The PDK used here is ASAP7 with modified .lib files: the timing, capacitance and power values were changed, while the .lef, .gds and wire RC files are unchanged. All results below are for the modified .lib, and differ from what the original PDK gives.

==> config.mk <==
export PLATFORM = asap7
export DESIGN_NAME = lsu_mem_initiator
export DESIGN_NICKNAME = d
export VERILOG_FILES = /design/src/rtl/lsu_mem_initiator.sv
export SDC_FILE = /design/constraint.sdc
export NUM_CORES = 1
export LEC_CHECK = 0
export BUFFER_PORTS_ARGS = -buffer_cell BUFx2_ASAP7_75t_R
export CAP_MARGIN = 25
export CORE_UTILIZATION = 30
export CORNER = WC
export DETAILED_ROUTE_END_ITERATION = 6
export PLACE_DENSITY_LB_ADDON = 0.3
export SYNTH_ARGS = -nofsm -noshare
export SYNTH_HDL_FRONTEND = slang
export SYNTH_SLANG_ARGS = --single-unit
export WC_NLDM_LIB_FILES = /design/modified/asap7sc7p5t_AO_RVT_SS_nldm_211120.lib /design/modified/asap7sc7p5t_INVBUF_RVT_SS_nldm_220122.lib /design/modified/asap7sc7p5t_OA_RVT_SS_nldm_211120.lib /design/modified/asap7sc7p5t_SIMPLE_RVT_SS_nldm_211120.lib /design/modified/asap7sc7p5t_SEQ_RVT_SS_nldm_220123.lib
==> constraint.sdc <==
# times in ps, capacitances in fF
create_clock -name clk -period 375 [get_ports clk]
set_clock_uncertainty 5 [all_clocks]
set_input_delay 18.75 -clock clk [delete_from_list [all_inputs] [get_ports clk]]
set_output_delay 18.75 -clock clk [all_outputs]
set_load 3 [all_outputs]
==> src/rtl/lsu_mem_initiator.sv <==
// lsu_mem_initiator: byte-addressed RV32 load/store front end for a word-only data memory.
// Subword stores are read-modify-write; illegal or misaligned requests answer with an error and never touch memory.
module lsu_mem_initiator #(
    parameter int ADDR_W = 8,
    parameter int WIDTH  = 32
) (
    input  logic              clk,
    input  logic              rst_n,
    input  logic              req_valid,
    output logic              req_ready,
    input  logic              req_we,
    input  logic [2:0]        req_funct3,
    input  logic [ADDR_W-1:0] req_addr,
    input  logic [WIDTH-1:0]  req_wdata,
    output logic              resp_valid,
    output logic [WIDTH-1:0]  resp_rdata,
    output logic              resp_err,
    output logic [ADDR_W-3:0] mem_addr,
    output logic              mem_rd,
    output logic              mem_wr,
    output logic [WIDTH-1:0]  mem_wdata,
    input  logic [WIDTH-1:0]  mem_rdata,
    output logic [2:0]        dbg_state
);

    // Handshake: a request transfers on a rising edge where req_valid && req_ready. req_ready is
    // high only in IDLE; completion is a single resp_valid pulse that cannot be back-pressured.

    typedef enum logic [2:0] {
        S_IDLE  = 3'd0,
        S_READ  = 3'd1,
        S_MERGE = 3'd2,
        S_WRITE = 3'd3,
        S_RESP  = 3'd4
    } state_t;

    state_t state_q, state_d;

    logic              ready_q;
    logic              we_q;
    logic [2:0]        funct3_q;
    logic [1:0]        off_q;
    logic [15:0]       wdata_q;
    logic [ADDR_W-3:0] addr_q;
    logic [WIDTH-1:0]  mem_wdata_q;
    logic [WIDTH-1:0]  rdata_q;
    logic              err_q;

    logic              accept;
    logic              req_illegal;
    logic              req_misaligned;
    logic              req_err;
    logic [7:0]        byte_sel;
    logic [15:0]       half_sel;
    logic [WIDTH-1:0]  load_ext;
    logic [WIDTH-1:0]  merged;

    // Request decode, evaluated on the live inputs so the accept edge can branch immediately.
    always_comb begin
        req_illegal = 1'b1;
        if (req_we) begin
            case (req_funct3)
                3'b000, 3'b001, 3'b010: req_illegal = 1'b0;
                default:                req_illegal = 1'b1;
            endcase
        end else begin
            case (req_funct3)
                3'b000, 3'b001, 3'b010, 3'b100, 3'b101: req_illegal = 1'b0;
                default:                                req_illegal = 1'b1;
            endcase
        end
        req_misaligned = 1'b0;
        if (req_funct3[1:0] == 2'b01 && req_addr[0]) begin
            req_misaligned = 1'b1;
        end
        if (req_funct3 == 3'b010 && req_addr[1:0] != 2'b00) begin
            req_misaligned = 1'b1;
        end
        req_err = req_illegal || req_misaligned;
    end

    // Lane selection and extension for loads, lane replacement for subword stores.
    always_comb begin
        byte_sel = mem_rdata[7:0];
        case (off_q)
            2'd1:    byte_sel = mem_rdata[15:8];
            2'd2:    byte_sel = mem_rdata[23:16];
            2'd3:    byte_sel = mem_rdata[31:24];
            default: byte_sel = mem_rdata[7:0];
        endcase
        half_sel = off_q[1] ? mem_rdata[31:16] : mem_rdata[15:0];

        load_ext = mem_rdata;
        case (funct3_q)
            3'b000:  load_ext = {{(WIDTH-8){byte_sel[7]}}, byte_sel};
            3'b001:  load_ext = {{(WIDTH-16){half_sel[15]}}, half_sel};
            3'b100:  load_ext = {{(WIDTH-8){1'b0}}, byte_sel};
            3'b101:  load_ext = {{(WIDTH-16){1'b0}}, half_sel};
            default: load_ext = mem_rdata;
        endcase

        merged = mem_rdata;
        if (funct3_q[1:0] == 2'b00) begin
            case (off_q)
                2'd1:    merged[15:8]  = wdata_q[7:0];
                2'd2:    merged[23:16] = wdata_q[7:0];
                2'd3:    merged[31:24] = wdata_q[7:0];
                default: merged[7:0]   = wdata_q[7:0];
            endcase
        end else if (funct3_q[1:0] == 2'b01) begin
            if (off_q[1]) begin
                merged[31:16] = wdata_q;
            end else begin
                merged[15:0] = wdata_q;
            end
        end
    end

    always_comb begin
        state_d = state_q;
        accept  = 1'b0;
        case (state_q)
            S_IDLE: begin
                if (req_valid && ready_q) begin
                    accept = 1'b1;
                    if (req_err) begin
                        state_d = S_RESP;
                    end else if (req_we && req_funct3 == 3'b010) begin
                        state_d = S_WRITE;
                    end else begin
                        state_d = S_READ;
                    end
                end
            end
            S_READ:  state_d = S_MERGE;
            S_MERGE: state_d = we_q ? S_WRITE : S_RESP;
            S_WRITE: state_d = S_RESP;
            S_RESP:  state_d = S_IDLE;
            default: state_d = S_IDLE;
        endcase
    end

    // ready_q is registered from the next state so it stays low through reset and only
    // rises on the first clock edge after release.
    always_ff @(posedge clk or negedge rst_n) begin
        if (!rst_n) begin
            state_q     <= S_IDLE;
            ready_q     <= 1'b0;
            we_q        <= 1'b0;
            funct3_q    <= 3'b000;
            off_q       <= 2'b00;
            wdata_q     <= '0;
            addr_q      <= '0;
            mem_wdata_q <= '0;
            rdata_q     <= '0;
            err_q       <= 1'b0;
        end else begin
            state_q <= state_d;
            ready_q <= (state_d == S_IDLE);
            if (accept) begin
                we_q     <= req_we;
                funct3_q <= req_funct3;
                off_q    <= req_addr[1:0];
                wdata_q  <= req_wdata[15:0];
                addr_q   <= req_addr[ADDR_W-1:2];
                rdata_q  <= '0;
                err_q    <= req_err;
                if (req_we && !req_err && req_funct3 == 3'b010) begin
                    mem_wdata_q <= req_wdata;
                end
            end
            if (state_q == S_MERGE) begin
                if (we_q) begin
                    mem_wdata_q <= merged;
                end else begin
                    rdata_q <= load_ext;
                end
            end
        end
    end

    assign req_ready  = ready_q;
    assign mem_rd     = (state_q == S_READ);
    assign mem_wr     = (state_q == S_WRITE);
    assign resp_valid = (state_q == S_RESP);
    assign resp_rdata = rdata_q;
    assign resp_err   = err_q;
    assign mem_addr   = addr_q;
    assign mem_wdata  = mem_wdata_q;
    assign dbg_state  = state_q;

endmodule

==> asap7_excerpts/config.mk <==
# From asap7/config.mk (excerpt)
# A value set with ?= is a default, which the design's own settings replace.
export DONT_USE_CELLS          = *x1p*_ASAP7* *xp*_ASAP7*
export DONT_USE_CELLS          += SDF* ICG*
export IO_PLACER_H             ?= M4
export IO_PLACER_V             ?= M5
export PLACE_DENSITY ?= 0.60
export MIN_ROUTING_LAYER       ?= M2
export MIN_CLK_ROUTING_LAYER   ?= M4
export MAX_ROUTING_LAYER       ?= M7
==> asap7_excerpts/tech.lef <==
# From asap7/lef/asap7_tech_1x_201209.lef (excerpt)
LAYER M2
  TYPE ROUTING ;
  DIRECTION HORIZONTAL ;
  WIDTH 0.018 ;
  PITCH 0.045 0.036 ;
END M2
LAYER M3
  TYPE ROUTING ;
  DIRECTION VERTICAL ;
  PITCH 0.036 ;
  WIDTH 0.018 ;
END M3
LAYER M4
  TYPE ROUTING ;
  DIRECTION HORIZONTAL ;
  PITCH 0.048 ;
  WIDTH 0.024 ;
END M4
LAYER M5
  TYPE ROUTING ;
  DIRECTION VERTICAL ;
  PITCH 0.048 ;
  WIDTH 0.024 ;
END M5
LAYER M6
  TYPE ROUTING ;
  DIRECTION HORIZONTAL ;
  PITCH 0.064 ;
  WIDTH 0.032 ;
END M6
LAYER M7
  TYPE ROUTING ;
  DIRECTION VERTICAL ;
  PITCH 0.064 ;
  WIDTH 0.032 ;
  TYPE ROUTING ;
  DIRECTION VERTICAL ;
END M7
# From asap7/lef/asap7sc7p5t_28_R_1x_220121a.lef (excerpt)
SITE asap7sc7p5t
  CLASS CORE ;
  SIZE 0.054 BY 0.270 ;
END asap7sc7p5t
==> asap7_excerpts/setRC.tcl <==
# From asap7/setRC.tcl (excerpt)
# kohm/um and fF/um, for estimates until the routed wires are extracted.
set_layer_rc -layer M2 -resistance 4.62311E-02 -capacitance 1.84542E-01
set_layer_rc -layer M3 -resistance 3.63251E-02 -capacitance 1.53955E-01
set_layer_rc -layer M4 -resistance 2.03083E-02 -capacitance 1.89434E-01
set_layer_rc -layer M5 -resistance 1.93005E-02 -capacitance 1.71593E-01
set_layer_rc -layer M6 -resistance 1.18619E-02 -capacitance 1.76146E-01
set_layer_rc -layer M7 -resistance 1.25311E-02 -capacitance 1.47030E-01
set_wire_rc -signal -resistance 3.23151E-02 -capacitance 1.73323E-01
set_wire_rc -clock -resistance 5.13971E-02 -capacitance 1.44549E-01
==> asap7_excerpts/modified/cells.lib <==
/* modified .lib: these are not the original PDK's values */
/* An excerpt, not the whole library; the values are the modified ones that the flow read. Cells:
   for some kinds of gate, the type with the most total area after synthesis of the first run. Some
   cells of the worst setup path after synthesis of the first run are included. Delay tables are
   given for some arcs of that path, cut to the rows and columns near its slews and loads. Of an
   arc's conditions, only those that set its delay on the path are kept. The other tables are
   samples, cut to their first index points. Units and nominal conditions, the same in each file,
   are given once. Other cells, attributes and tables are omitted. */
/* /design/modified/asap7sc7p5t_AO_RVT_SS_nldm_211120.lib (modified) */
library (asap7sc7p5t_AO_RVT_SS_nldm_211120) {
  delay_model : table_lookup;
  capacitive_load_unit (1,ff);
  leakage_power_unit : "1pW";
  time_unit : "1ps";
  voltage_unit : "1V";
  input_threshold_pct_fall : 50;
  input_threshold_pct_rise : 50;
  nom_voltage : 0.63;
  output_threshold_pct_fall : 50;
  output_threshold_pct_rise : 50;
  slew_lower_threshold_pct_fall : 10;
  slew_lower_threshold_pct_rise : 10;
  slew_upper_threshold_pct_fall : 90;
  slew_upper_threshold_pct_rise : 90;
  lu_table_template (delay_template_7x7_x1) {
    variable_1 : input_net_transition;
    variable_2 : total_output_net_capacitance;
  }
  power_lut_template (power_template_7x7_x1) {
    variable_1 : input_transition_time;
    variable_2 : total_output_net_capacitance;
  }
  cell (AO21x1_ASAP7_75t_R) {
    area : 0.08748;
    leakage_power () {
      value : 1483.88;
    }
    pin (Y) {
      direction : output;
      function : "(A1 * A2) + (B)";
      max_capacitance : 46.08;
      internal_power () {
        related_pin : "B";
        when : "(!A1 * !A2)";
        rise_power (power_template_7x7_x1) {
          index_1 ("5, 10, 20");
          index_2 ("0.72, 1.44");
          values ( \
            "0.104035, 0.107448", \
            "0.101021, 0.104566", \
            "0.0954807, 0.0986172" \
          );
        }
      }
    }
    pin (A1) {
      direction : input;
      capacitance : 0.529941;
      rise_capacitance : 0.529941;
      fall_capacitance : 0.522272;
    }
    pin (A2) {
      direction : input;
      capacitance : 0.5441;
      rise_capacitance : 0.543854;
      fall_capacitance : 0.5441;
    }
    pin (B) {
      direction : input;
      capacitance : 0.545015;
      rise_capacitance : 0.541101;
      fall_capacitance : 0.545015;
    }
  }
  cell (AO32x1_ASAP7_75t_R) {
    area : 0.11664;
    pin (Y) {
      direction : output;
      function : "(A1 * A2 * A3) + (B1 * B2)";
      max_capacitance : 46.08;
      timing () {
        related_pin : "B1";
        timing_sense : positive_unate;
        timing_type : combinational;
        when : "(A1 * A2 * !A3 * B2)";
        cell_fall (delay_template_7x7_x1) {
          index_1 ("5, 10");
          index_2 ("0.72, 1.44");
          values ( \
            "29.2613, 32.8806", \
            "30.0798, 33.7129" \
          );
        }
      }
    }
    pin (A1) {
      direction : input;
      capacitance : 0.480987;
      rise_capacitance : 0.478029;
      fall_capacitance : 0.480987;
    }
    pin (A2) {
      direction : input;
      capacitance : 0.39434;
      rise_capacitance : 0.39434;
      fall_capacitance : 0.391577;
    }
    pin (A3) {
      direction : input;
      capacitance : 0.444089;
      rise_capacitance : 0.444089;
      fall_capacitance : 0.440154;
    }
    pin (B1) {
      direction : input;
      capacitance : 0.427854;
      rise_capacitance : 0.427854;
      fall_capacitance : 0.427612;
    }
    pin (B2) {
      direction : input;
      capacitance : 0.384287;
      rise_capacitance : 0.384287;
      fall_capacitance : 0.379971;
    }
  }
}
/* /design/modified/asap7sc7p5t_INVBUF_RVT_SS_nldm_220122.lib (modified) */
library (asap7sc7p5t_INVBUF_RVT_SS_nldm_211120) {
  lu_table_template (delay_template_7x7_x1) {
    variable_1 : input_net_transition;
    variable_2 : total_output_net_capacitance;
  }
  power_lut_template (power_template_7x7_x1) {
    variable_1 : input_transition_time;
    variable_2 : total_output_net_capacitance;
  }
  cell (BUFx2_ASAP7_75t_R) {
    area : 0.0729;
    leakage_power () {
      value : 1037.25;
    }
    pin (Y) {
      direction : output;
      function : "A";
      max_capacitance : 92.16;
    }
    pin (A) {
      direction : input;
      capacitance : 0.52676;
      rise_capacitance : 0.52676;
      fall_capacitance : 0.52663;
    }
  }
  cell (BUFx6f_ASAP7_75t_R) {
    area : 0.1458;
    pin (Y) {
      direction : output;
      function : "A";
      max_capacitance : 184.32;
      timing () {
        related_pin : "A";
        timing_sense : positive_unate;
        timing_type : combinational;
        cell_fall (delay_template_7x7_x1) {
          index_1 ("20, 40, 80");
          index_2 ("2.88, 5.76, 11.52");
          values ( \
            "14.6922, 16.4182, 19.2974", \
            "18.2013, 19.9391, 22.8032", \
            "23.3686, 25.237, 28.2721" \
          );
        }
      }
    }
    pin (A) {
      direction : input;
      capacitance : 1.16401;
      rise_capacitance : 1.16401;
      fall_capacitance : 1.16274;
    }
  }
  cell (INVx1_ASAP7_75t_R) {
    area : 0.04374;
    leakage_power () {
      value : 629.371;
    }
    pin (Y) {
      direction : output;
      function : "!A";
      max_capacitance : 46.08;
      internal_power () {
        related_pin : "A";
        rise_power (power_template_7x7_x1) {
          index_1 ("5, 10");
          index_2 ("0.72, 1.44");
          values ( \
            "0.145735, 0.147985", \
            "0.141569, 0.144776" \
          );
        }
      }
    }
    pin (A) {
      direction : input;
      capacitance : 0.44565;
      rise_capacitance : 0.44565;
      fall_capacitance : 0.445146;
    }
  }
  cell (INVx2_ASAP7_75t_R) {
    area : 0.05832;
    pin (Y) {
      direction : output;
      function : "!A";
      max_capacitance : 92.16;
      timing () {
        related_pin : "A";
        timing_sense : negative_unate;
        timing_type : combinational;
        cell_fall (delay_template_7x7_x1) {
          index_1 ("10, 20, 40, 80");
          index_2 ("1.44, 2.88, 5.76");
          values ( \
            "5.96195, 8.19044, 12.6254", \
            "7.98147, 10.5814, 15.0011", \
            "10.765, 14.3845, 19.8514", \
            "14.532, 19.6755, 27.2831" \
          );
        }
      }
    }
    pin (A) {
      direction : input;
      capacitance : 0.854207;
      rise_capacitance : 0.854207;
      fall_capacitance : 0.85289;
    }
  }
}
/* /design/modified/asap7sc7p5t_OA_RVT_SS_nldm_211120.lib (modified) */
library (asap7sc7p5t_OA_RVT_SS_nldm_211120) {
  lu_table_template (delay_template_7x7_x1) {
    variable_1 : input_net_transition;
    variable_2 : total_output_net_capacitance;
  }
  cell (OA21x2_ASAP7_75t_R) {
    area : 0.10206;
    leakage_power () {
      value : 1372.62;
    }
    pin (Y) {
      direction : output;
      function : "(A1 * B) + (A2 * B)";
      max_capacitance : 92.16;
    }
    pin (A1) {
      direction : input;
      capacitance : 0.579696;
      rise_capacitance : 0.574414;
      fall_capacitance : 0.579696;
    }
    pin (A2) {
      direction : input;
      capacitance : 0.613504;
      rise_capacitance : 0.613504;
      fall_capacitance : 0.612624;
    }
    pin (B) {
      direction : input;
      capacitance : 0.600717;
      rise_capacitance : 0.600717;
      fall_capacitance : 0.593868;
    }
  }
  cell (OA31x2_ASAP7_75t_R) {
    area : 0.2187;
    pin (Y) {
      direction : output;
      function : "(A1 * B1) + (A2 * B1) + (A3 * B1)";
      max_capacitance : 92.16;
      timing () {
        related_pin : "A2";
        timing_sense : positive_unate;
        timing_type : combinational;
        cell_fall (delay_template_7x7_x1) {
          index_1 ("10, 20, 40, 80");
          index_2 ("5.76, 11.52, 23.04");
          values ( \
            "46.211, 59.763, 85.1038", \
            "48.2182, 61.7819, 87.1281", \
            "51.9752, 65.5573, 90.9019", \
            "58.5559, 72.326, 97.7176" \
          );
        }
      }
    }
    pin (A1) {
      direction : input;
      capacitance : 0.927899;
      rise_capacitance : 0.916655;
      fall_capacitance : 0.927899;
    }
    pin (A2) {
      direction : input;
      capacitance : 0.932712;
      rise_capacitance : 0.924073;
      fall_capacitance : 0.932712;
    }
    pin (A3) {
      direction : input;
      capacitance : 1.13462;
      rise_capacitance : 1.13462;
      fall_capacitance : 1.13107;
    }
    pin (B1) {
      direction : input;
      capacitance : 0.526759;
      rise_capacitance : 0.526759;
      fall_capacitance : 0.520316;
    }
  }
}
/* /design/modified/asap7sc7p5t_SIMPLE_RVT_SS_nldm_211120.lib (modified) */
library (asap7sc7p5t_SIMPLE_RVT_SS_nldm_211120) {
  lu_table_template (delay_template_7x7_x1) {
    variable_1 : input_net_transition;
    variable_2 : total_output_net_capacitance;
  }
  cell (AND2x2_ASAP7_75t_R) {
    area : 0.08748;
    leakage_power () {
      value : 2190.71;
    }
    pin (Y) {
      direction : output;
      function : "(A * B)";
      max_capacitance : 92.16;
      timing () {
        related_pin : "A";
        timing_sense : positive_unate;
        timing_type : combinational;
        cell_rise (delay_template_7x7_x1) {
          index_1 ("5, 10");
          index_2 ("1.44, 2.88, 5.76");
          values ( \
            "20.3988, 24.4889, 31.693", \
            "21.4267, 25.5149, 32.7239" \
          );
        }
      }
    }
    pin (A) {
      direction : input;
      capacitance : 0.50567;
      rise_capacitance : 0.50567;
      fall_capacitance : 0.493984;
    }
    pin (B) {
      direction : input;
      capacitance : 0.554138;
      rise_capacitance : 0.553573;
      fall_capacitance : 0.554138;
    }
  }
  cell (NAND2x1_ASAP7_75t_R) {
    area : 0.08748;
    leakage_power () {
      value : 1040.3;
    }
    pin (Y) {
      direction : output;
      function : "(!A) + (!B)";
      max_capacitance : 46.08;
      timing () {
        related_pin : "A";
        timing_sense : negative_unate;
        timing_type : combinational;
        cell_rise (delay_template_7x7_x1) {
          index_1 ("5, 10, 20");
          index_2 ("0.72, 1.44");
          values ( \
            "8.15195, 10.7368", \
            "9.04738, 11.6544", \
            "10.974, 13.5652" \
          );
        }
      }
    }
    pin (A) {
      direction : input;
      capacitance : 0.961895;
      rise_capacitance : 0.961895;
      fall_capacitance : 0.928117;
    }
    pin (B) {
      direction : input;
      capacitance : 0.961422;
      rise_capacitance : 0.961326;
      fall_capacitance : 0.961422;
    }
  }
  cell (NOR2x1_ASAP7_75t_R) {
    area : 0.08748;
    leakage_power () {
      value : 1352.53;
    }
    pin (Y) {
      direction : output;
      function : "(!A * !B)";
      max_capacitance : 46.08;
      timing () {
        related_pin : "A";
        timing_sense : negative_unate;
        timing_type : combinational;
        cell_rise (delay_template_7x7_x1) {
          index_1 ("5, 10, 20");
          index_2 ("0.72, 1.44, 2.88");
          values ( \
            "10.7374, 14.318, 21.401", \
            "11.9941, 15.6013, 22.7134", \
            "14.1697, 17.8038, 24.9592" \
          );
        }
      }
    }
    pin (A) {
      direction : input;
      capacitance : 0.742762;
      rise_capacitance : 0.721343;
      fall_capacitance : 0.742762;
    }
    pin (B) {
      direction : input;
      capacitance : 0.754967;
      rise_capacitance : 0.754967;
      fall_capacitance : 0.753605;
    }
  }
  cell (OR3x1_ASAP7_75t_R) {
    area : 0.08748;
    leakage_power () {
      value : 1369.98;
    }
    pin (Y) {
      direction : output;
      function : "(A) + (B) + (C)";
      max_capacitance : 46.08;
    }
    pin (A) {
      direction : input;
      capacitance : 0.455819;
      rise_capacitance : 0.455819;
      fall_capacitance : 0.455204;
    }
    pin (B) {
      direction : input;
      capacitance : 0.424049;
      rise_capacitance : 0.418576;
      fall_capacitance : 0.424049;
    }
    pin (C) {
      direction : input;
      capacitance : 0.424482;
      rise_capacitance : 0.417067;
      fall_capacitance : 0.424482;
    }
  }
  cell (OR4x1_ASAP7_75t_R) {
    area : 0.10206;
    pin (Y) {
      direction : output;
      function : "(A) + (B) + (C) + (D)";
      max_capacitance : 46.08;
      timing () {
        related_pin : "C";
        timing_sense : positive_unate;
        timing_type : combinational;
        cell_fall (delay_template_7x7_x1) {
          index_1 ("10, 20");
          index_2 ("2.88, 5.76, 11.52");
          values ( \
            "41.7474, 51.2798, 68.1327", \
            "42.8105, 52.3414, 69.214" \
          );
        }
      }
    }
    pin (A) {
      direction : input;
      capacitance : 0.45981;
      rise_capacitance : 0.45981;
      fall_capacitance : 0.457471;
    }
    pin (B) {
      direction : input;
      capacitance : 0.4232;
      rise_capacitance : 0.417889;
      fall_capacitance : 0.4232;
    }
    pin (C) {
      direction : input;
      capacitance : 0.419858;
      rise_capacitance : 0.413296;
      fall_capacitance : 0.419858;
    }
    pin (D) {
      direction : input;
      capacitance : 0.435705;
      rise_capacitance : 0.427692;
      fall_capacitance : 0.435705;
    }
  }
  cell (TIEHIx1_ASAP7_75t_R) {
    area : 0.04374;
    leakage_power () {
      value : 0.609401;
    }
    pin (H) {
      direction : output;
      function : "1";
    }
  }
}
/* /design/modified/asap7sc7p5t_SEQ_RVT_SS_nldm_220123.lib (modified) */
library (asap7sc7p5t_SEQ_RVT_SS_nldm_220123) {
  lu_table_template (delay_template_7x7) {
    variable_1 : input_net_transition;
    variable_2 : total_output_net_capacitance;
  }
  power_lut_template (passive_power_template_7x1) {
    variable_1 : input_transition_time;
  }
  cell (DFFASRHQNx1_ASAP7_75t_R) {
    area : 0.37908;
    leakage_power () {
      value : 4084.48;
    }
    pin (QN) {
      direction : output;
      function : "IQN";
      max_capacitance : 46.08;
      timing () {
        related_pin : "CLK";
        timing_sense : non_unate;
        timing_type : rising_edge;
        cell_rise (delay_template_7x7) {
          index_1 ("5, 10, 20");
          index_2 ("2.88, 5.76");
          values ( \
            "49.4824, 60.8629", \
            "50.4274, 61.8074", \
            "52.3285, 63.7087" \
          );
        }
      }
    }
    pin (CLK) {
      direction : input;
      capacitance : 0.47738;
      rise_capacitance : 0.47738;
      fall_capacitance : 0.476736;
      internal_power () {
        when : "(!D * !RESETN * !SETN * !QN)";
        rise_power (passive_power_template_7x1) {
          index_1 ("5, 10");
          values ( \
            "0.218636, 0.217017" \
          );
        }
      }
    }
    pin (D) {
      direction : input;
      capacitance : 0.580592;
      rise_capacitance : 0.580592;
      fall_capacitance : 0.573862;
    }
    pin (RESETN) {
      direction : input;
      capacitance : 0.774428;
      rise_capacitance : 0.774428;
      fall_capacitance : 0.771173;
    }
    pin (SETN) {
      direction : input;
      capacitance : 1.12905;
      rise_capacitance : 1.12905;
      fall_capacitance : 1.12849;
    }
    ff (IQN,IQNN) {
      clear : "!SETN";
      clocked_on : "CLK";
      next_state : "!D";
      preset : "!RESETN";
    }
  }
}
(results with the modified .lib)
* Use of the excerpt's cells after synthesis of the first run
** Cells by type
- DFFASRHQNx1 :: count 97, area 36.771 um^2
- AO21x1 :: count 93, area 8.136 um^2
- INVx1 :: count 121, area 5.293 um^2
- OR3x1 :: count 45, area 3.937 um^2
- AND2x2 :: count 43, area 3.762 um^2
- OA21x2 :: count 31, area 3.164 um^2
- BUFx2 :: count 43, area 3.135 um^2
- NAND2x1 :: count 28, area 2.449 um^2
- AO32x1 :: count 13, area 1.516 um^2
- OR4x1 :: count 9, area 0.919 um^2
- NOR2x1 :: count 9, area 0.787 um^2
- BUFx6f :: count 4, area 0.583 um^2
- OA31x2 :: count 1, area 0.219 um^2
- INVx2 :: count 3, area 0.175 um^2
- TIEHIx1 :: count 1, area 0.044 um^2
- other types (18) :: count 149, area 18.415 um^2
- total :: count 690, area 89.302 um^2

* Cell delays on the worst setup path before layout of the first run
No wires, ideal clock.
** Start of the path
- Kind :: flip-flop to flip-flop
- Launch clock arrival :: 0.0 ps
** Arc by arc
- DFFASRHQNx1 :: arc CLK->QN, edges rise->rise, input slew 0.0 ps, output load 3.30 fF, cell delay 50.2 ps, output arrival 50.2 ps
- INVx2 :: arc A->Y, edges rise->fall, input slew 34.6 ps, output load 5.11 fF, cell delay 17.4 ps, output arrival 67.6 ps
- OR4x1 :: arc C->Y, edges fall->fall, input slew 19.9 ps, output load 3.24 fF, cell delay 44.0 ps, output arrival 111.6 ps
- OA31x2 :: arc A2->Y, edges fall->fall, input slew 27.2 ps, output load 6.17 fF, cell delay 50.5 ps, output arrival 162.1 ps
- BUFx6f :: arc A->Y, edges fall->fall, input slew 38.4 ps, output load 4.53 fF, cell delay 18.9 ps, output arrival 181.0 ps
- AO32x1 :: arc B1->Y, edges fall->fall, input slew 8.0 ps, output load 1.10 fF, cell delay 31.6 ps, output arrival 212.6 ps
- AOI21x1 :: arc B->Y, edges fall->rise, input slew 15.4 ps, output load 0.58 fF, cell delay 11.8 ps, output arrival 224.5 ps
** At the end point
- Arrival time :: 224.5 ps
- Data required time :: 352.5 ps
- Slack :: 128.0 ps

(results with the modified .lib)
==> impl_metrics.ini, run 1 <==
[synthesis]
syn_inst = 690
synth_warnings = 1
synth_area_per_cell_um2 = 0.129
ys_async_sr_fraction_pct = 100
ys.flop_type = DFFASRHQNx1
synthesis.area_um2 = 89.3
ys_types = 33
ys_seq_elements = 97
ys_seq_area_share_pct = 41.2

[setup_path]
r2r-end = mem_wdata[31]$_DFF_PN0_
setup.worst_path.start_class = flop
cp-startpoint = off_q[1]$_DFFE_PN0P_
crit_type = flop to flop
reg2reg_setup_slack_ps = 70
worstSetupEndpointType = flop
reg2reg_depth = 6
crit_arrival_ps = 344
crit_fanout = 64
endpoint = mem_wdata[31]$_DFF_PN0_
r2r-start = off_q[1]$_DFFE_PN0P_
required_ps = 414

[timing]
fmax_ghz = 3.28
finalSetupTns_ps = 0
drv_slew = 0
worst_pin_slew_ps = 203
relSlewSlack_pct = 36.5
setup_slack_ps = 70.1
hold_viol = 3
rsz0062_at_grt = false
whs_ps = -3.82
setup_viol = 0
min_period_ps = 305
post-route-period-util_pct = 81.3

[hold_path]
hold_class = primary input to asynchronous set/reset pin

[clock_network]
h-tree-depth = 3
cts_resized = 0
cts_buffers = 9
cts.sinks = 97
clkTransAtPathRegs_ps = 27
cts_root_buf = BUFx4
clock_path_buffers = 2
clkLatencyLatePin_ps = 50
cts_tree = done

[global_route]
grt_pass1_wl_mm = 3.98
first_global_vias = 7016
grt-busiest-layer = M2
grt-ovfl-total = 0
grtUsageTotal_pct = 8.82
grt_use_m2_pct = 21.4
grt_util_m3_pct = 16.2
grt_max_degree = 65
m4_usage_pct = 2.90

[detailed_routing]
firstDrtPassIters = 3
wl_mm = 2.72
vias = 7901
vias_per_cell = 7.06
ant_nets = 0
detail_route.wl_per_cell_um = 2.43
drtIter0Drc = 266
drc_errors = 0

[power_and_ir_drop]
peakVddDrop_uv = 4340
p_leak_nw = 889
p_int_mw = 1.01
p_sw_share_pct = 38.9
p_seq_share_pct = 28.1
pwr-share-comb_pct = 61.5
clkPwrFrac_pct = 10.4
finalPower_mw = 1.65
p_per_area_nw_per_um2 = 14700
power_switching_mw = 0.642

[outcome]
status = complete, but fails checks
violations = negative hold slack

[die]
rows = 63
io_pins = 157
die_y_um = 19.3
chipWidth_um = 19.3
design.die.area_um2 = 371
initial_core_util_pct = 30.5
core_area_um2 = 293

[cells_and_area]
drive_above_1_share_pct = 37.2
diodes = 0
final.fill_count = 1630
num-nets-final = 1067
instances_no_fill = 1119
area.growth.synth_to_final_pct = 25.9

[placed_design]
dp_slack_ps = 85.6
io_buffers = 156
dp_cells = 1036
hpwl_mm = 2.04
globalplace.congestion = 0.584

[job]
drv_cap = 0
## metal layers
| metal | up-vias | routed length, um |
|---|---|---|
| M2 | 4401 | 1090 |
| M7 | - | 0 |
| M4 | 96 | 284 |
| M1 | 2882 | - |
| M6 | 0 | 0 |
| M3 | 520 | 1230 |
| M5 | 2 | 120 |
## layout by cell type, fill, tap and decap left out, types with 7 or more instances in the layout
cell type,count
AOI22x1,7
AOI21x1,9
AO221x1,26
BUFx2,238
BUFx4,9
AO22x1,20
TIEHIx1,97
OR4x1,9
OA211x2,26
NAND2x1,28
AOI211x1,7
AND2x2,43
INVx1,122
DFFASRHQNx1,97
AO21x1,93
AND3x1,29
OA21x2,31
OAI21x1,7
OR3x1,45
NOR2x1,9
AO32x1,13
## logic make-up after synthesis
kind of cell,Yosys count,share of synthesized area [%]
AO/OA/AOI/OAI,242,30.2
buffers and inverters,177,11.1
AND/OR/NAND/NOR,173,17.5
flip-flops,97,41.2
other,1,0.0490
## what timing repair did
item | CTS | global route
hold buffers | 59 | 8
hold endpoints to repair | 47 | 8
setup buffers | 0 | 0
## power groups by stage
stage	registers [mW]	clock network (mW)	logic, mW
after floorplan	0.445	0	0.815
after global placement	0.468	0	0.997
after detailed placement	0.468	0	1.00
after CTS	0.463	0.172	1.02
after global routing	0.469	0.180	1.06
final	0.464	0.172	1.02
## area by class of cell
cell class              instances  area (um2)  area share (%)
inverters                     124        5.47            4.86
clock buffers                   9       0.919           0.817
tie cells                      97        4.24            3.77
clock inverters                 7       0.744           0.661
multi-input cells             415        42.6            37.9
well taps                     126        3.67            3.27
flip-flops and latches         97        36.8            32.7
repair buffers                244        18.0            16.0
## cells in the mapped netlist, drive strengths merged (2+ instances only)
library cell | instances | area (um2)
NAND2 | 30 | 2.74
AO221 | 26 | 3.79
AO32 | 13 | 1.52
AOI22 | 7 | 1.02
AND3 | 29 | 2.54
AO22 | 20 | 2.62
AND2 | 43 | 3.76
AOI21 | 9 | 1.05
BUF | 53 | 4.42
AO21 | 93 | 8.14
OA211 | 26 | 3.03
NOR2 | 9 | 0.787
DFFASRHQN | 97 | 36.8
AND4 | 3 | 0.306
OAI21 | 7 | 0.816
OR3 | 45 | 3.94
INV | 124 | 5.47
OR2 | 2 | 0.175
AOI211 | 7 | 1.22
OR4 | 9 | 0.919
OA21 | 31 | 3.16
## how the worst min path moves through the flow
stage                        startpoint                        to  slack, ps  cells after the start
after floorplan                   rst_n    dbg_state[0]$_DFF_PN0_       -0.7                      0
after detailed placement  req_wdata[22]   mem_wdata[22]$_DFF_PN0_         32                      3
after global placement    req_wdata[20]   mem_wdata[20]$_DFF_PN0_         31                      3
after global routing      req_wdata[22]   mem_wdata[22]$_DFF_PN0_       0.02                      5
final                             rst_n  resp_rdata[14]$_DFF_PN0_         -4                      1
after CTS                  req_wdata[9]    wdata_q[9]$_DFFE_PN0P_        0.5                      3
## state kept, by name, summed over array words and instances, names as in the netlist
name        cells
dbg_state       3
funct3_q        3
mem_addr        6
mem_wdata      32
off_q           2
req_ready       1
resp_err        1
resp_rdata     32
wdata_q        16
we_q            1
## through the flow
stage	util [%]	cell area, um2
after floorplan	-	93.5
after CTS	38.2	112
final	38.4	112
after global routing	38.4	112
after detailed placement	36.1	106
after global placement	36.1	106
## worst max-delay path: stages, from the launching register on
cell	delay, ps
DFFASRHQNx1	45
BUFx6f	27
INVx1	40
AND2x2	45
AO22x1	33
AO222x2	41
OA211x2	43
No activity file was read; power rests on OpenSTA's default activity.
==> run 2, diff against run 1 <==
==> constraint.sdc (replaced) <==
# times in ps, capacitances in fF
create_clock -name clk -period 250 [get_ports clk]
set_clock_uncertainty 5 [all_clocks]
set_input_delay 12.5 -clock clk [delete_from_list [all_inputs] [get_ports clk]]
set_output_delay 12.5 -clock clk [all_outputs]
set_load 3 [all_outputs]
(results with the modified .lib)
==> impl_metrics.ini, run 2 (same netlist as run 1, synthesis figures left out) <==
[die]
design.die.area_um2 = 371
die_y_um = 19.3
chipWidth_um = 19.3
core_area_um2 = 293
initial_core_util_pct = 30.5
io_pins = 157
rows = 63

[hold_path]
hp-start = mem_rdata[28]
min_delay_worst_endpoint = resp_rdata[28]$_DFF_PN0_
hold_class = primary input to flop
holdPathStages = 3

[setup_path]
r2r-start = dbg_state[0]$_DFF_PN0_
crit_arrival_ps = 283
r2r-end = mem_wdata[31]$_DFF_PN0_
worstSetupEndpointType = flop
crit_fanout = 8
reg2reg_depth = 6
setup.worst_path.start_class = flop
crit_type = flop to flop
required_ps = 287
reg2reg_setup_slack_ps = 4

[timing]
relSlewSlack_pct = 60.9
min_period_ps = 246
post-route-period-util_pct = 98.3
setup_viol = 0
fmax_ghz = 4.07
hold_viol = 0
rsz0062_at_grt = true
worst_pin_slew_ps = 125
drv_slew = 0

[detailed_routing]
vias_per_cell = 6.82
ant_nets = 0
detail_route.wl_per_cell_um = 2.28
routedLengthm2_mm = 1.10
vias = 8215
firstDrtPassIters = 6
routed.top_layer = M5
wl_m3_mm = 1.25
m4_length_um = 294
drc_errors = 0
wl_mm = 2.74
drtIter0Drc = 240

[cells_and_area]
final_common_cell = BUFx2
final_area_um2 = 120
final_core_util_pct = 41.1
diodes = 0
num-nets-final = 1153
layout_common_cells = BUFx2, INVx1, DFFASRHQNx1, TIEHIx1, AO21x1
drive_above_1_share_pct = 42.4
area.growth.synth_to_final_pct = 34.8

[power_and_ir_drop]
pwr-share-comb_pct = 64.6
p_leak_nw = 966
clkPwrFrac_pct = 9.9
p_per_area_nw_per_um2 = 22100
power_switching_mw = 0.981
p_sw_share_pct = 36.9
p_int_mw = 1.68
peakVddDrop_uv = 5580
p_seq_share_pct = 25.5

[clock_network]
clkLatencyLatePin_ps = 49
cts_buffers = 9
cts.sinks = 97
cts_root_buf = BUFx4
cts_tree = done
clkTransAtPathRegs_ps = 27
h-tree-depth = 3
clock_path_buffers = 2

[placed_design]
hpwl_mm = 2.09
place_area_um2 = 110
io_buffers = 156
globalplace.congestion = 0.605

[job]
drv_cap = 0

[global_route]
grtUsageTotal_pct = 8.82
first_global_vias = 7331
grt-ovfl-total = 0
grt_pass1_wl_mm = 4.02
grt_max_degree = 38

[outcome]
status = completed
## run 2: cell count changes in the layout (fill, tap and decap cells not counted)
cell          before  now
CKINVDCx5p33       0    2
INVx1            122  121
INVx5              2    3
INVx6              3    1
AND5x1             1    0
INVx8              1    0
AND5x2             0    1
NOR2x1             9    8
BUFx3              4   11
BUFx5              0    1
BUFx2            238  304
NOR2x2             0    1
BUFx6f             2   14
BUFx4f             0    1
## run 2: critical path, stage by stage, from the launching register on
cell,delay [ps]
DFFASRHQNx1,56
NAND2x1,11
OR4x1,39
BUFx2,22
OR3x1,32
OR3x1,25
OA211x2,47
## run 2: layout make-up
| type | instances | area, um2 |
|---|---|---|
| fillers | 1609 | 173 |
| multi-input cells | 415 | 42.8 |
| flip-flops and latches | 97 | 36.8 |
| repair buffers | 330 | 25.3 |
| inverters | 124 | 5.47 |
| tie cells | 97 | 4.24 |
| well taps | 126 | 3.67 |
| clock inverters | 6 | 1.06 |
| clock buffers | 10 | 1.04 |
## run 2: how the worst max path moves through the flow
stage	startpoint	end	cells past startpoint
2_1_floorplan	dbg_state[1]$_DFF_PN0_	mem_wdata[16]$_DFF_PN0_	6
3_3_place_gp	off_q[0]$_DFFE_PN0P_	mem_wdata[2]$_DFF_PN0_	7
3_5_place_dp	off_q[0]$_DFFE_PN0P_	mem_wdata[3]$_DFF_PN0_	7
4_1_cts	off_q[0]$_DFFE_PN0P_	mem_wdata[4]$_DFF_PN0_	7
5_1_grt	off_q[1]$_DFFE_PN0P_	resp_rdata[15]$_DFF_PN0_	8
6_report	dbg_state[0]$_DFF_PN0_	mem_wdata[31]$_DFF_PN0_	6
## run 2: through the flow
step	TNS, ps	std cells	hold WS [ps]	setup WS, ps	total power [mW]
final	0	1205	2.35	4.20	2.66
after CTS	0	1193	0.527	0.998	2.63
after global placement	0	1078	25.1	3.87	2.33
after floorplan	0	786	-6.91	3.00	1.89
after global routing	-27.4	1205	0.471	-3.15	2.75
after detailed placement	0	1078	25.6	4.20	2.34
## run 2: what timing repair did
item / in CTS / in global routing
endpoints found under the setup margin: 0 / 47
resized for setup: 0 / 4
hold buffers: 99 / 5
setup buffers: 0 / 6
endpoints found under the hold margin: 103 / 8
## run 2: metal layers
| metal | vias to the layer above | GRT usage [%] |
|---|---|---|
| M1 | 3054 | - |
| M2 | 4508 | 21.7 |
| M3 | 553 | 16.7 |
| M4 | 100 | 2.47 |
| M5 | 0 | 2.41 |
| M6 | 0 | 0 |
| M7 | - | 0 |
## run 2: power groups by stage
stage / combinational [mW] / sequential, mW / clock [mW]
6_report: 1.72 / 0.678 / 0.262
5_1_grt: 1.79 / 0.687 / 0.276
4_1_cts: 1.69 / 0.680 / 0.266
3_5_place_dp: 1.65 / 0.687 / 0
3_3_place_gp: 1.65 / 0.688 / 0
2_1_floorplan: 1.22 / 0.668 / 0
==> run 3, diff against run 2 <==
--- a/config.mk
+++ b/config.mk
@@ -7,7 +7,9 @@
 export LEC_CHECK = 0
 export BUFFER_PORTS_ARGS = -buffer_cell BUFx2_ASAP7_75t_R
 export CAP_MARGIN = 25
-export CORE_UTILIZATION = 30
+export CELL_PAD_IN_SITES_DETAIL_PLACEMENT = 1
+export CELL_PAD_IN_SITES_GLOBAL_PLACEMENT = 1
+export CORE_UTILIZATION = 39
 export CORNER = WC
 export DETAILED_ROUTE_END_ITERATION = 6
 export PLACE_DENSITY_LB_ADDON = 0.3
(results with the modified .lib)
==> impl_metrics.ini, run 3 (same netlist as run 1, synthesis figures left out) <==
[hold_path]
hold_class = primary input to flop

[timing]
relSlewSlack_pct = 67.1
post-route-period-util_pct = 99.2
rsz0062_at_grt = true
setup_viol = 0
setup_slack_ps = 1.92
hold_viol = 0
drv_slew = 0
worst_pin_slew_ps = 105
min_period_ps = 248
finalSetupTns_ps = 0
fmax_ghz = 4.03

[setup_path]
crit_type = flop to flop
worst-path-buf-inv = 1
required_ps = 277
max_stage_delay_ps = 54
critPathSlowestCell = DFFASRHQNx1
crit_arrival_ps = 275
setup.worst_path.start_class = flop
crit_chain = BUFx6f, OR3x1, AO21x1, OA211x2, AOI22x1, OA21x2
cp_top_family = compound AO/OA/AOI/OAI gates
reg2reg_setup_slack_ps = 2
crit_fanout = 27
worstSetupEndpointType = flop

[clock_network]
cts_buffers = 9
clkLatencyLatePin_ps = 48
cts_root_buf = BUFx4
cts_tree = done
clkTransAtPathRegs_ps = 24
cts.sinks = 97
clock_path_buffers = 2
h-tree-depth = 3

[power_and_ir_drop]
p_per_area_nw_per_um2 = 22100
peakVddDrop_uv = 6060
finalPower_mw = 2.62
p_leak_nw = 953

[die]
design.die.area_um2 = 294
rows = 55
initial_core_util_pct = 39.9
io_pins = 157
chipWidth_um = 17.1
die_y_um = 17.1
core_area_um2 = 224

[detailed_routing]
firstDrtPassIters = 6
ant_nets = 0
drc_errors = 0
wl_mm = 2.77
vias_per_cell = 7.00
detail_route.wl_per_cell_um = 2.35
drtIter0Drc = 185
vias = 8243

[placed_design]
globalplace.congestion = 0.569
hpwl_mm = 2.03
dp_slack_ps = -5.31
place_area_um2 = 108
io_buffers = 156

[global_route]
grt_max_degree = 31
grtUsageTotal_pct = 11.3
first_global_vias = 7771
grt_pass1_wl_mm = 4.21
grt-ovfl-total = 0

[cells_and_area]
area.growth.synth_to_final_pct = 32.3
final_area_um2 = 118
diodes = 0
drive_above_1_share_pct = 42.0
final_common_cell = BUFx2
num-nets-final = 1141
multi_input_area_um2 = 42.9
layout_common_cells = BUFx2, INVx1, DFFASRHQNx1, TIEHIx1, AO21x1
seqCellArea_um2 = 36.8
final.fill_count = 1682

[job]
drv_cap = 0

[outcome]
status = completed
run 3: cell count changes in the layout (fill, tap and decap cells not counted), sizes merged:
| cell | delta |
|---|---|
| INV | +2 |
| BUF | -12 |
| CKINVDC | -2 |
run 3: area by class of cell:
type	instances	share of cell area, %
tap	110	2.71
clock buffer	10	0.876
inverter	124	4.63
timing repair buffer	318	20.4
clock inverter	6	0.444
sequential	97	31.1
multi-input combinational	415	36.3
tie	97	3.59
run 3: through the flow:
stage	hold slack (ps)	std cells	util (%)
4_1_cts	0.129	1168	52.4
2_1_floorplan	-6.91	786	-
3_5_place_dp	25.2	1051	48.4
5_1_grt	1.69	1177	52.8
6_report	2.95	1177	52.8
3_3_place_gp	25.0	1051	48.4
run 3: worst min-delay path: stages:
cell	delay (ps)
BUFx2	16
NAND2x1	9
AO32x1	23
AOI21x1	8
run 3: power breakdown:
part / switching (mW) / internal, mW / leakage, nW / total, mW
clock network: 0.132 / 0.117 / 16.8 / 0.249
registers: 0.0865 / 0.595 / 226 / 0.682
logic: 0.758 / 0.926 / 710 / 1.68
run 3: final timing paths:
path,startpoint,endpoint,depth (start not counted)
worst max-delay path,off_q[1]$_DFFE_PN0P_,mem_wdata[28]$_DFF_PN0_,6
worst min-delay path,mem_rdata[6],mem_wdata[6]$_DFF_PN0_,4
worst max register to register,off_q[1]$_DFFE_PN0P_,mem_wdata[28]$_DFF_PN0_,6
worst min register to register,mem_addr[5]$_DFFE_PN0P_,mem_addr[5]$_DFFE_PN0P_,2
max in group asynchronous,rst_n,resp_rdata[9]$_DFF_PN0_,6
min in group asynchronous,rst_n,resp_rdata[14]$_DFF_PN0_,5
run 3: metal layers:
metal	GRT usage, %	wire, um	up-vias	part of all wire [%]
M7	0	0	-	0
M6	0	0	0	0
M5	3.07	88	0	3.2
M4	2.43	252	93	9.1
M3	22.7	1360	523	49
M2	26.9	1070	4597	39
M1	-	-	3030	-
run 3: timing repair:
item,in CTS,in global routing
hold buffers,101,2
resized for setup,1,7
setup buffers,0,7
hold endpoints to repair,116,3
pin swaps,0,2
endpoints found under the setup margin,6,52
